$ cat config.mk
export PLATFORM = asap7
export DESIGN_NAME = req_priority_encoder
export DESIGN_NICKNAME = d
export VERILOG_FILES = /design/src/rtl/req_priority_encoder_pkg.sv /design/src/rtl/req_priority_encoder_prio_pick.sv /design/src/rtl/req_priority_encoder.sv
export SDC_FILE = /design/constraint.sdc
export NUM_CORES = 1
export LEC_CHECK = 0
export BUFFER_PORTS_ARGS = -buffer_cell BUFx2_ASAP7_75t_R
export CORE_UTILIZATION = 55
export CORNER = BC
export CTS_BUF_LIST = BUFx8_ASAP7_75t_R
export DETAILED_ROUTE_END_ITERATION = 7
export HOLD_SLACK_MARGIN = 2.0
export PLACE_DENSITY = 0.88
export SKIP_LAST_GASP = 1
export SYNTH_ARGS = -nofsm -noshare
export SYNTH_HDL_FRONTEND = slang
export SYNTH_SLANG_ARGS = --single-unit
$ cat constraint.sdc
# times in ps, capacitances in fF
create_clock -name clk -period 280 [get_ports clk]
set_input_delay 84 -clock clk [delete_from_list [all_inputs] [get_ports clk]]
set_output_delay 84 -clock clk [all_outputs]
set_load 0.5 [all_outputs]
$ cat src/rtl/req_priority_encoder_pkg.sv
// Shared definitions for the request priority encoder.
// Optional round-robin priority is enabled with REQ_PRIORITY_ENCODER_RR_EN.
package req_enc_pkg;

  localparam int N_DEF = 4;
  localparam int W_DEF = $clog2(N_DEF);

  typedef enum logic {
    IDLE = 1'b0,
    HOLD = 1'b1
  } state_t;

  // One-hot of an index; callers truncate to their own request width (N <= 32).
  function automatic logic [31:0] onehot(input logic [4:0] idx);
    return 32'd1 << idx;
  endfunction

endpackage

$ cat src/rtl/req_priority_encoder_prio_pick.sv
// Combinational picker: first set bit of vec, searching upward from base with
// wrap-around. base=0 gives plain lowest-index priority.
module prio_pick #(
  parameter int N = 4,
  localparam int W = $clog2(N)
) (
  input  logic [N-1:0] vec,
  input  logic [W-1:0] base,
  output logic [W-1:0] idx,
  output logic         any
);

  logic [W-1:0] pos;
  logic         found;

  // Scan N positions starting at base; W-bit addition wraps modulo N.
  always_comb begin
    idx   = '0;
    any   = |vec;
    found = 1'b0;
    pos   = '0;
    for (int i = 0; i < N; i++) begin
      pos = base + W'(i);
      if (!found && vec[pos]) begin
        idx   = pos;
        found = 1'b1;
      end
    end
  end

endmodule

$ cat src/rtl/req_priority_encoder.sv
// Registered request encoder: latches request pulses into a pending register
// and issues one binary index at a time over a valid/ready handshake.
// Define REQ_PRIORITY_ENCODER_RR_EN for round-robin priority; otherwise the
// lowest pending index always wins.
//
// state | meaning
// IDLE  | output slot empty, enc_valid=0
// HOLD  | output slot holds enc_idx, enc_valid=1
module req_priority_encoder
  import req_enc_pkg::*;
#(
  parameter int N     = N_DEF,
  parameter int CNT_W = 8,
  localparam int W    = $clog2(N)
) (
  input  logic             clk,
  input  logic             rst_n,
  input  logic [N-1:0]     req,
  output logic             enc_valid,
  input  logic             enc_ready,
  output logic [W-1:0]     enc_idx,
  output logic [N-1:0]     pending,
  output logic [CNT_W-1:0] lost_cnt
);

  state_t       state, state_nxt;
  logic         load;
  logic [W-1:0] pick_idx;
  logic         pick_any;
  logic [W-1:0] base;
  logic [N-1:0] clr_mask;
  logic         collide;

`ifdef REQ_PRIORITY_ENCODER_RR_EN
  logic [W-1:0] last_issued;

  // Remember the most recently loaded index so the search starts just past it.
  always_ff @(posedge clk or negedge rst_n) begin
    if (!rst_n)    last_issued <= W'(N - 1);
    else if (load) last_issued <= pick_idx;
  end

  assign base = last_issued + W'(1);
`else
  assign base = '0;
`endif

  prio_pick #(.N(N)) u_pick (
    .vec  (pending),
    .base (base),
    .idx  (pick_idx),
    .any  (pick_any)
  );

  // Next state and slot-load decision; a load in HOLD is the back-to-back case.
  always_comb begin
    state_nxt = state;
    load      = 1'b0;
    case (state)
      IDLE: begin
        if (pick_any) begin
          load      = 1'b1;
          state_nxt = HOLD;
        end
      end
      HOLD: begin
        if (enc_ready) begin
          if (pick_any) load = 1'b1;
          else          state_nxt = IDLE;
        end
      end
      default: state_nxt = IDLE;
    endcase
  end

  assign clr_mask  = load ? N'(onehot(5'(pick_idx))) : '0;
  assign collide   = |(req & pending & ~clr_mask);
  assign enc_valid = (state == HOLD);

  // State register.
  always_ff @(posedge clk or negedge rst_n) begin
    if (!rst_n) state <= IDLE;
    else        state <= state_nxt;
  end

  // Pending bits: new requests win over the clear of the index being loaded.
  always_ff @(posedge clk or negedge rst_n) begin
    if (!rst_n) pending <= '0;
    else        pending <= (pending & ~clr_mask) | req;
  end

  // Output slot index, held steady until the next load.
  always_ff @(posedge clk or negedge rst_n) begin
    if (!rst_n)    enc_idx <= '0;
    else if (load) enc_idx <= pick_idx;
  end

  // Saturating count of cycles where a request hit an already-pending bit.
  always_ff @(posedge clk or negedge rst_n) begin
    if (!rst_n)                          lost_cnt <= '0;
    else if (collide && lost_cnt != '1)  lost_cnt <= lost_cnt + CNT_W'(1);
  end

endmodule

---- Yosys cells after proc, flatten, opt, wreduce, memory -nomap -nowiden ----
Index checks and enable logic that the tools add are counted.
storage, ports and cells
  bits in registers ....................... 15
  input port bits ......................... 7
  output and inout port bits .............. 15
  word-level logic and storage cells ...... 34
operators by class
  add/subtract/negate cells ............... 1
  eq/ne operators ......................... 1
  shift operators ......................... 1
  mux-type cells .......................... 12
  bitwise gates (word level) .............. 6
  reductions and logical operators ........ 9
operator list
  cell                   count
  $and A4 B4 Y4          3
  $add A8 B1 Y8 const B  1
  $ne A8 B8 Y1 const B   1
  $reduce_or A4 Y1       2
  $mux W1                7
  $logic_and A1 B1 Y1    4
  $mux W2                2
  $mux W4                1
  $not A4 Y4             1
  $or A4 B4 Y4           1
  $pmux W1 S2            2
  $shl A1 B2 Y4 const A  1
  $logic_not A1 Y1       3
  $not A1 Y1             1

---- Depth between registers and ports, before layout ----
Gate-level depths: netlist of the first run.
  word-level depth ........................ 16
  gate-level depth with buffers ........... 6
  gate-level depth less buffers ........... 5

---- Cells and area by module ----
Synthesis of the first run repeated with hierarchy kept, for this count alone.
second synthesis, totals
  cell total of the unflattened synthesis .. 97
  area total of the unflattened synthesis .. 12.976 um^2
modules (own cells, without submodules)
  module                instances  cells an instance  area an instance (um^2)  sequential area each (um^2)
  req_priority_encoder  1          82                 11.577                   5.686
  prio_pick             1          15                 1.400                    0.000

---- Worst setup path after synthesis of the first run ----
Ideal clock, no wire load.
  path type ............................... input to register
  start ................................... in enc_ready
  end ..................................... reg lost_cnt[7]
  setup time .............................. 15.2 ps
  data arrival time ....................... 222.5 ps
  required time ........................... 264.8 ps
  path slack .............................. 42.3 ps
  stages .................................. 6
  path buffers ............................ 1
  cells stage by stage .................... OA211x2 OA33x2 OA211x2 BUFx6f OR4x1 OAI21x1
on the way
  cells in the longest elaborated chain, start to end .. 7
ends and longest elaborated chain
  item                  RTL line                     source
  start, declared       req_priority_encoder.sv:20   input logic enc_ready,
  $mux W1               req_priority_encoder.sv:67   if (enc_ready) begin
  $pmux W1 S2           req_priority_encoder.sv:59   case (state)
  $mux W4               req_priority_encoder.sv:76   assign clr_mask = load ? N'(onehot(5'(pick_idx))) : '0;
  $not A4 Y4            req_priority_encoder.sv:77   assign collide = |(req & pending & ~clr_mask);
  $and A4 B4 Y4         req_priority_encoder.sv:77
  $reduce_or A4 Y1      req_priority_encoder.sv:77
  $logic_and A1 B1 Y1   req_priority_encoder.sv:101  else if (collide && lost_cnt != '1) lost_cnt <= lost_cnt + CNT_W'(1);
  end signal, assigned  req_priority_encoder.sv:101
  end, declared         req_priority_encoder.sv:23   output logic [CNT_W-1:0] lost_cnt
Every way passes these cells.
A chain may end at the register's enable or synchronous reset.

---- Worst setup path after layout of the first run ----
  start ................................... reg pending[1]
  end ..................................... reg lost_cnt[1]
on the way
  cells in the longest elaborated chain, start to end .. 14
  elaborated cells on any way between the ends .. 21
  classes of those cells .................. shift (1); mux (9); bitwise (3); reduce/logical (8)
ends and longest elaborated chain
  item                     RTL line                              source
  start, declared          req_priority_encoder.sv:22            output logic [N-1:0] pending,
  start signal, assigned   req_priority_encoder.sv:89            else pending <= (pending & ~clr_mask) | req;
  $logic_and A1 B1 Y1      req_priority_encoder_prio_pick.sv:24  if (!found && vec[pos]) begin
  $mux W1                  req_priority_encoder_prio_pick.sv:24
  $logic_not A1 Y1         req_priority_encoder_prio_pick.sv:24
  $logic_and A1 B1 Y1      req_priority_encoder_prio_pick.sv:24
  $mux W1                  req_priority_encoder_prio_pick.sv:24
  $logic_not A1 Y1         req_priority_encoder_prio_pick.sv:24
  $logic_and A1 B1 Y1      req_priority_encoder_prio_pick.sv:24
  $mux W2                  req_priority_encoder_prio_pick.sv:24
  $shl A1 B2 Y4            req_priority_encoder_pkg.sv:15        return 32'd1 << idx;
  $mux W4                  req_priority_encoder.sv:76
  $not A4 Y4               req_priority_encoder.sv:77
  $and A4 B4 Y4 (*)        req_priority_encoder.sv:77
  $reduce_or A4 Y1 (*)     req_priority_encoder.sv:77
  $logic_and A1 B1 Y1 (*)  req_priority_encoder.sv:101
Mark *: on every way between the ends. The rest lies on a longest branch, timed or not.

==> metrics, run 1 <==
gr ovfl total 0; status finished clean; YS warnings 1; first-pass GRT wire length around 340 um; hold_sp enc_idx[0]$_DFFE_PN0P_; cell mode on critical path OA211x2; worst reg-to-reg setup slack 46 ps; Core Area approximately 20 sq um; CP cell instances OA211x2 > OA33x2 > OA211x2 > OR3x1 > XNOR2x2; io pins 22; crit path time final ~230 ps; crit path max-delay cell type DFFASRHQNx1; Iter 0 DRT Violations a little under 70; WS Path Type reg2reg; most common cell after layout, fill and taps aside BUFx2; dpl ws between 20 and 25 ps; ratio of final minimum period to clock period between 80% and 90%; relative slew slack ~83%; clock skew between 1 and 1.5 ps; Max Clk Rate roughly 4.3 GHz; vias in the first global route just under 800; Final HPWL DP about 160 um; worst-case reg-to-reg path depth 5; CTS tree built; Leak around 7.3 nW; Rows 16; maxcap violations 0; Post-Route WL between 200 and 250 um; Worst Hold Class reg2reg; Final setup viols 0; drt drc 0; Hold Path Stages 1; worst slew pin tran approximately 54 ps; CTS hold repair buffers 0; synthesized instance count 84; WP data arrival around 250 ps; Fin. Hold Viols 0; CTS clk-pin slew, worst paths 10 ps; Reg-to-Reg End lost_cnt[1]$_DFFE_PN0P_; Antenna Violating Nets Remaining 0; pin count of the biggest net entering global routing 16; M4 Wirelength 14 um; die area between 40 and 50 sq um; average cell area after synthesis around 0.14 sq um; Area Growth Syn to Fin 28.0%; CTS sink cnt 15; synth unique cells 23; Worst R2R Start pending[1]$_DFF_PN0_; power per cell area 22200 nW/um^2; worst skew pair latency between 30 and 40 ps; drt wl/cell approximately 1.4 um; max-slew violations 0; final setup margin 46.0 ps; Fillers between 100 and 150; M3 Routed Length 101 um; Placed Area 14.5 sq um; post-cts gate resize count 0; GP Congestion ~0.48; Hold Path End enc_idx[0]$_DFFE_PN0P_; total track usage 6.36%; Die W 6.63 um; # diodes 0; setup tns final 0 ps; TritonCTS Buffers 3; Post-CTS Setup Inserts 0; Starting Density between 50 and 60%; PortBufs 21; CP Launch Type flip-flop; most frequent cells in the layout BUFx2 (21), INVx1 (19), DFFASRHQNx1 (15), TIEHIx1 (15); Nets about 130; post-DR vias/cell between 5 and 6; Mapped Area about 12 sq um; First-pass DRT Iterations 3; Required @ worst endpoint 300 ps; slowest stage delay, CP about 56 ps; H-tree levels 1; root buffer cell BUFx8; Seq/Total Area, Yosys 48.3%; number of synthesized register bits 15; setup repair after global routing missed its margin false; clock tree buffer depth 2; Crit. End Element flip-flop; Vias just over 800; share of post-route cells with drive strength above 1 32.8%; post-route cell area 15.1 sq um; M2 wire length 73 um; Die Height between 6 and 7 um; CP Max Fanout 11; VDD IR-drop max between 0.005 and 0.006 V
==> critical path, delay by kind of cell (launching register included) <==
kind            cells  cell delay (ps)
compound gates      3              112
flops               1               56
simple gates        1               29
xor+xnor            1               22
==> kinds of logic (layout without fill, tap and decap cells) <==
logic type / after synthesis / in the layout / share of synthesized area [%]
simple gates: 21 / 21 / 17.6
flops: 15 / 15 / 48.3
xor+xnor: 1 / 1 / 1.36
compound gates: 23 / 23 / 22.3
buf+inv: 23 / 44 / 10.1
other cells: 1 / 15 / 0.371
==> flip-flops by register name, indices dropped and copies added, names as in the netlist <==
signal / count
enc_idx: 2
enc_valid: 1
lost_cnt: 8
pending: 4
==> per-layer routing <==
layer / up-vias / global-route usage (%) / share of wire, %
M7: - / 0 / 0
M6: 0 / 0 / 0
M5: 0 / 3.92 / 7.3
M4: 20 / 2.25 / 6.8
M3: 48 / 12.4 / 49
M2: 430 / 12.9 / 36
M1: 330 / - / -
==> worst max-delay path by stage <==
stage | startpoint | end | slack [ps] | cells after the start
floorplan | enc_ready | lost_cnt[7]$_DFFE_PN0P_ | 42 | 6
global placement | enc_ready | lost_cnt[1]$_DFFE_PN0P_ | 22 | 6
detailed placement | enc_ready | lost_cnt[1]$_DFFE_PN0P_ | 20 | 6
CTS | pending[1]$_DFF_PN0_ | lost_cnt[1]$_DFFE_PN0P_ | 48 | 5
global route | pending[1]$_DFF_PN0_ | lost_cnt[1]$_DFFE_PN0P_ | 41 | 5
finish | pending[1]$_DFF_PN0_ | lost_cnt[1]$_DFFE_PN0P_ | 46 | 5
==> final cells by class <==
cell class / instances / area (sq um) / area share (%)
flip-flops and latches: 15 / 5.69 / 37.7
repair buffers: 21 / 1.53 / 10.2
clock buffers: 3 / 0.525 / 3.48
well taps: 32 / 0.933 / 6.19
clock inverters: 1 / 0.0583 / 0.387
tie cells: 15 / 0.656 / 4.35
multi-input cells: 45 / 4.86 / 32.2
inverters: 19 / 0.831 / 5.51
==> power breakdown <==
part / switching [mW] / total, mW / internal (mW)
logic: 0.0483 / 0.117 / 0.0690
clock network: 0.0285 / 0.0781 / 0.0496
registers: 0.0311 / 0.139 / 0.108
total: 0.108 / 0.335 / 0.227
==> cell usage after synthesis <==
library cell | count | area share, %
NOR2x1 | 5 | 3.7
AO211x2 | 1 | 2.0
OA33x2 | 1 | 1.2
OR3x1 | 4 | 3.0
AOI21x1 | 1 | 0.99
OR5x1 | 2 | 2.0
AND3x1 | 1 | 0.74
OA21x2 | 6 | 5.2
TIEHIx1 | 1 | 0.37
INVx1 | 19 | 7.1
NAND2x1 | 2 | 1.5
AO21x1 | 6 | 4.5
OR4x1 | 2 | 1.7
OAI21x1 | 4 | 4.0
AOI22x1 | 2 | 2.5
BUFx2 | 3 | 1.9
OA211x2 | 2 | 2.0
DFFASRHQNx1 | 15 | 48
AND2x2 | 1 | 0.74
OR2x2 | 2 | 1.5
NOR3x1 | 2 | 2.7
XNOR2x2 | 1 | 1.4
BUFx6f | 1 | 1.2
==> per-stage QoR <==
stage               power, mW  instances  hold WS [ps]  utilization (%)
global placement        0.256        147          41.1             73.1
global route            0.347        151          42.8             76.0
CTS                     0.336        151          41.5             76.0
floorplan               0.231         98          39.1                -
detailed placement      0.258        147          41.1             73.1
finish                  0.335        151          41.0             76.0
Note: power is estimated with default switching activity, not from simulation.
==> run 2, diff against run 1 <==
--- a/config.mk
+++ b/config.mk
@@ -5,13 +5,14 @@
 export SDC_FILE = /design/constraint.sdc
 export NUM_CORES = 1
 export LEC_CHECK = 0
+export ABC_AREA = 1
 export BUFFER_PORTS_ARGS = -buffer_cell BUFx2_ASAP7_75t_R
-export CORE_UTILIZATION = 55
+export CORE_UTILIZATION = 57
 export CORNER = BC
 export CTS_BUF_LIST = BUFx8_ASAP7_75t_R
 export DETAILED_ROUTE_END_ITERATION = 7
 export HOLD_SLACK_MARGIN = 2.0
-export PLACE_DENSITY = 0.88
+export PLACE_DENSITY = 0.89
 export SKIP_LAST_GASP = 1
 export SYNTH_ARGS = -nofsm -noshare
 export SYNTH_HDL_FRONTEND = slang
==> constraint.sdc (replaced) <==
# times in ps, capacitances in fF
create_clock -name clk -period 240 [get_ports clk]
set_input_delay 72 -clock clk [delete_from_list [all_inputs] [get_ports clk]]
set_output_delay 72 -clock clk [all_outputs]
set_load 0.5 [all_outputs]
==> metrics, run 2 <==
worst slew pin tran ~67 ps; first-pass GRT wire length about 410 um; Clock Power Share ~23%; TritonCTS Buffers 3; Required @ worst endpoint approximately 170 ps; Max Clk Rate 5.01 GHz; dpl ws ~28 ps; Comb pwr share roughly 43%; Post-Route WL 243 um; First-pass DRT Iterations 2; Crit. End Element output pin; clock skew between 1 and 1.5 ps; Leak ~9.4 nW; Fin. Hold Viols 0; CTS sink cnt 15; worst skew pair latency 33 ps; max-slew violations 0; cell family with the largest share of critical-path delay flip-flops; Flop pwr share 34.3%; Final setup viols 0; Core Area approximately 24 sq um; number of synthesized register bits 15; Final HPWL DP ~190 um; most frequent cells in the layout BUFx2 (21), INVx1 (15), DFFASRHQNx1 (15), TIEHIx1 (15), NAND2x1 (12); sw frac between 30% and 40%; adder-cell share of the synthesized area 0%; Pint roughly 0.26 mW; largest cells by area after synthesis DFFASRHQNx1 (40%), NAND3x1 (10%), OAI21x1 (9.0%), NAND2x1 (7.3%), XOR2x2 (5.6%); drt wl/cell around 1.4 um; WP data arrival approximately 130 ps; clock tree buffer depth 2; leading area contributor after synthesis DFFASRHQNx1; setup repair after global routing missed its margin false; Reg-to-Reg End lost_cnt[5]$_DFFE_PN0P_; CTS tree built; simple-gate share of the synthesized area 32.8%; maxcap violations 0; CP Max Fanout 4; Iter 0 DRT Violations 9; power per cell area between 20000 and 25000 nW/um^2; VDD IR-drop max about 0.012 V; share of post-route cells with drive strength above 1 between 30% and 40%; GP Congestion around 0.51; most instantiated cells after synthesis DFFASRHQNx1 (15), INVx1 (15), NAND2x1 (12), OAI21x1 (11), NAND3x1 (9); worst-case reg-to-reg path depth 6; M4 Wirelength about 13 um; status finished clean; Fillers between 100 and 150; WS Path Type reg2out; vias in the first global route roughly 950; post-cts gate resize count 0; Die Height around 7.0 um; Starting Density 59.2%; ratio of final minimum period to clock period between 80 and 90%; setup tns final 0 ps; M3 Routed Length approximately 130 um; relative slew slack between 70% and 80%; crit path buf inv count 2; Hold Path Stages 1; CTS clk-pin slew, worst paths between 10 and 15 ps; io pins 22; die area between 40 and 50 sq um; post-DR vias/cell roughly 5.6; Worst Hold Class reg2reg; sw power 0.148 mW; PortBufs 21; # diodes 0; worst reg-to-reg setup slack about 52 ps; Seq/Total Area, Yosys around two fifths; CP Launch Type flip-flop; pin count of the biggest net entering global routing 16; CTS hold repair buffers 0; Vias between 900 and 1000; post-synthesis compound-gate area fraction between 10% and 20%; average cell area after synthesis around 0.14 sq um; total track usage between 6 and 7%; Top FF cell, synth DFFASRHQNx1; crit path max-delay cell type DFFASRHQNx1; gr ovfl total 0; Worst R2R Start lost_cnt[0]$_DFFE_PN0P_; Rows 18; most common cell after layout, fill and taps aside BUFx2; final setup margin between 40 and 50 ps; Regs by FF count lost_cnt x8, pending x4, enc_idx x2; M2 wire length between 80 and 90 um; Mapped Area ~14 sq um; synth unique cells 18; hold_sp lost_cnt[6]$_DFFE_PN0P_; Nets between 100 and 150; xor and xnor area share after synthesis roughly 5.6%; largest family of logic cells by synthesized area simple AND/OR/NAND/NOR gates; Synth top area share between 30% and 40%; Die W 7.01 um; synthesized instance count slightly below 100; Hold Path End lost_cnt[6]$_DFFE_PN0P_; H-tree levels 1; max FFs per register 8; ys async rst share between 90% and 100%; largest register by flop count lost_cnt; YS warnings 1; crit path time final ~200 ps; drt drc 0; Area Growth Syn to Fin 26.4%; Antenna Violating Nets Remaining 0; slowest stage delay, CP slightly below 60 ps; Seq. cell area about 5.7 sq um; area of the multi-input gates 7.61 sq um; Post-CTS Setup Inserts 0; CP cell instances INVx1 > BUFx2; root buffer cell BUFx8
-- run 2: changes by cell type after synthesis, moves of 5 or more --
cell / before / now
NAND2x1: 2 / 12
NAND3x1: 0 / 9
OAI21x1: 4 / 11
INVx2: 0 / 5
NOR2x2: 0 / 5
OA21x2: 6 / 1
XOR2x2: 0 / 5
-- run 2: worst reg2reg max path: stages (launching register included) --
cell         delay [ps]
DFFASRHQNx1          58
NOR2x2               17
NAND2x2              19
NOR3x1               18
NAND3x1              37
NAND3x1              15
NAND2x1              10
-- run 2: per-layer routing --
metal / track usage (%) / vias up / part of all wire [%]
M1: - / 370 / -
M2: 12.7 / 535 / 35
M3: 13.5 / 47 / 52
M4: 2.11 / 22 / 5.3
M5: 3.62 / 0 / 6.2
M6: 0 / 0 / 0
M7: 0 / - / 0
-- run 2: area by class of cell --
cell class	instances	share of cell area, %
Timing Repair Buffer	21	8.47
Inverter	20	5.25
Tie cell	15	3.63
Multi-Input combinational cell	63	42.1
Sequential cell	15	31.5
Tap cell	36	5.81
Clock inverter	1	0.323
Clock buffer	3	2.91
-- run 2: how the worst max path moves through the flow --
stage | startpoint | to | cells after the start
after global placement | enc_ready | lost_cnt[6]$_DFFE_PN0P_ | 7
after detailed placement | enc_ready | lost_cnt[6]$_DFFE_PN0P_ | 7
final | lost_cnt[0]$_DFFE_PN0P_ | lost_cnt[0] | 2
after global routing | lost_cnt[0]$_DFFE_PN0P_ | lost_cnt[0] | 2
after floorplan | enc_ready | lost_cnt[6]$_DFFE_PN0P_ | 6
after CTS | lost_cnt[0]$_DFFE_PN0P_ | lost_cnt[0] | 2
-- run 2: logic make-up after synthesis --
| group | count (synthesis) |
|---|---|
| compound gates | 19 |
| other cells | 1 |
| xor+xnor | 5 |
| buf+inv | 20 |
| flops | 15 |
| simple gates | 39 |
-- run 2: power groups by stage --
stage / Clock (mW) / Combinational [mW] / Sequential [mW]
3_5_place_dp: 0 / 0.173 / 0.141
5_1_grt: 0.0953 / 0.182 / 0.140
3_3_place_gp: 0 / 0.172 / 0.140
2_1_floorplan: 0 / 0.138 / 0.138
6_report: 0.0919 / 0.174 / 0.139
4_1_cts: 0.0918 / 0.175 / 0.139
-- run 2: through the flow --
| step | hold slack, ps | total power, mW | area [sq um] | util, % | cells |
|---|---|---|---|---|---|
| after floorplan | 39.0 | 0.277 | 14.9 | - | 113 |
| after global placement | 40.1 | 0.312 | 17.5 | 72.4 | 170 |
| after detailed placement | 40.7 | 0.314 | 17.5 | 72.4 | 170 |
| after CTS | 41.1 | 0.406 | 18.1 | 74.8 | 174 |
| after global routing | 42.4 | 0.417 | 18.1 | 74.8 | 174 |
| final | 41.3 | 0.404 | 18.1 | 74.8 | 174 |
==> run 3, diff against run 2 <==
==> constraint.sdc (replaced) <==
# times in ps, capacitances in fF
create_clock -name clk -period 200 [get_ports clk]
set_input_delay 60 -clock clk [delete_from_list [all_inputs] [get_ports clk]]
set_output_delay 60 -clock clk [all_outputs]
set_load 0.5 [all_outputs]
==> metrics, run 3 (same netlist as run 2, synthesis figures left out) <==
ratio of final minimum period to clock period between 90% and 100%; post-cts gate resize count 0; Core Area ~24 sq um; root buffer cell BUFx8; TritonCTS Buffers 3; Final setup viols 0; post-route cell area approximately 18 sq um; Flop pwr share 33.4%; Clock Power Share 22.5%; Required @ worst endpoint 140 ps; sw frac 36.5%; Die Height about 7.0 um; relative slew slack between 70% and 80%; share of post-route cells with drive strength above 1 between 30% and 40%; io pins 22; first-pass GRT wire length 428 um; Post-CTS Setup Inserts 0; Area Growth Syn to Fin 27.7%; PortBufs 21; worst-case reg-to-reg path depth 6; max FFs per register 8; status finished clean; die area approximately 49 sq um; max-slew violations 0; Comb pwr share between 40 and 50%; power per cell area 26900 nW/um^2; gr ovfl total 0; Starting Density around three fifths; most common cell after layout, fill and taps aside BUFx2; WS Path Type reg2out; sw power approximately 0.18 mW; placed cells ~170; Finished Layout Cells about 180; Max Clk Rate roughly 5.3 GHz; crit path time final around 190 ps; Vias 965; Final HPWL DP 194 um; final core utilization between 70 and 80%; largest register by flop count lost_cnt; H-tree levels 1; CP Launch Type flip-flop; worst setup path start lost_cnt[0]$_DFFE_PN0P_; post-DR vias/cell around 5.5; clock skew 1.10 ps; M4 Wirelength 18 um; setup repair after global routing missed its margin false; GP Congestion ~0.50; Rows 18; # diodes 0; drt wl/cell 1.40 um; Fillers 122; worst slew pin tran 70.3 ps; most frequent cells in the layout BUFx2 (21), INVx1 (15), DFFASRHQNx1 (15), TIEHIx1 (15), NAND2x1 (12); Die W between 7 and 8 um; vias in the first global route a little under 1000; Regs by FF count lost_cnt x8, pending x4, enc_idx x2; Worst R2R Start lost_cnt[1]$_DFFE_PN0P_; clock tree buffer depth 2; Worst Hold Class in2async; total track usage 6.81%; worst setup path end lost_cnt[0]; WP data arrival about 130 ps; worst skew pair latency 33 ps; Fin. Hold Viols 0; setup tns final 0 ps; pin count of the biggest net entering global routing 16; M3 Routed Length 132 um; Reg-to-Reg End lost_cnt[0]$_DFFE_PN0P_; CTS sink cnt 15; Nets approximately 150; Iter 0 DRT Violations 12; Pint between 0.3 and 0.4 mW; Placed Area approximately 18 sq um; Seq. cell area 5.69 sq um; Leak about 9.6 nW; First-pass DRT Iterations 2; maxcap violations 0; CTS hold repair buffers 0; CTS clk-pin slew, worst paths just over 10 ps; VDD IR-drop max around 0.014 V; worst reg-to-reg setup slack 17 ps; area of the multi-input gates between 7 and 8 sq um; Post-Route WL around 250 um; drt drc 0; CP Max Fanout 3; Antenna Violating Nets Remaining 0; CTS tree built; Crit. End Element output pin; M2 wire length just under 90 um
[run 3: changes by cell type in the layout (fill, tap and decap cells not counted), sizes merged]
cell  change
BUF       +2
[run 3: power by group through the flow]
stage | logic [mW] | clock network, mW | registers (mW)
2_1_floorplan | 0.166 | 0 | 0.166
4_1_cts | 0.218 | 0.111 | 0.164
6_report | 0.216 | 0.110 | 0.164
3_3_place_gp | 0.212 | 0 | 0.165
3_5_place_dp | 0.217 | 0 | 0.166
5_1_grt | 0.226 | 0.115 | 0.166
[run 3: final cells by class]
class | instances | area share, %
Clock buffer | 3 | 2.88
Clock inverter | 1 | 0.320
Inverter | 20 | 5.20
Multi-Input combinational cell | 63 | 41.7
Sequential cell | 15 | 31.2
Tap cell | 36 | 5.76
Tie cell | 15 | 3.60
Timing Repair Buffer | 23 | 9.35
[run 3: routing by layer]
metal  vias to the layer above  track usage (%)  part of all wire (%)
M1                         374                -                     -
M2                         519             13.6                    35
M3                          53             14.8                    53
M4                          19             2.27                   7.3
M5                           0             2.41                   3.6
M6                           0                0                     0
M7                           -                0                     0
[run 3: metrics by stage]
step           hold slack (ps)  setup slack, ps  power [mW]
4_1_cts                   32.5             9.25       0.493
2_1_floorplan             39.0             26.4       0.332
5_1_grt                   32.3             5.69       0.507
6_report                  31.5             10.1       0.490
3_5_place_dp              40.2             1.91       0.383
3_3_place_gp              40.5             5.16       0.377
[run 3: critical path, stage by stage (launching register included)]
cell and delay, ps:
DFFASRHQNx1 49, BUFx3 21, INVx1 11, BUFx2 15
[run 3: how the worst min path moves through the flow]
stage,endpoint,cells past startpoint,from
global placement,lost_cnt[6]$_DFFE_PN0P_,1,lost_cnt[6]$_DFFE_PN0P_
finish,lost_cnt[2]$_DFFE_PN0P_,1,rst_n
global route,lost_cnt[2]$_DFFE_PN0P_,1,rst_n
CTS,lost_cnt[2]$_DFFE_PN0P_,1,rst_n
detailed placement,lost_cnt[6]$_DFFE_PN0P_,1,lost_cnt[6]$_DFFE_PN0P_
floorplan,lost_cnt[6]$_DFFE_PN0P_,1,lost_cnt[6]$_DFFE_PN0P_
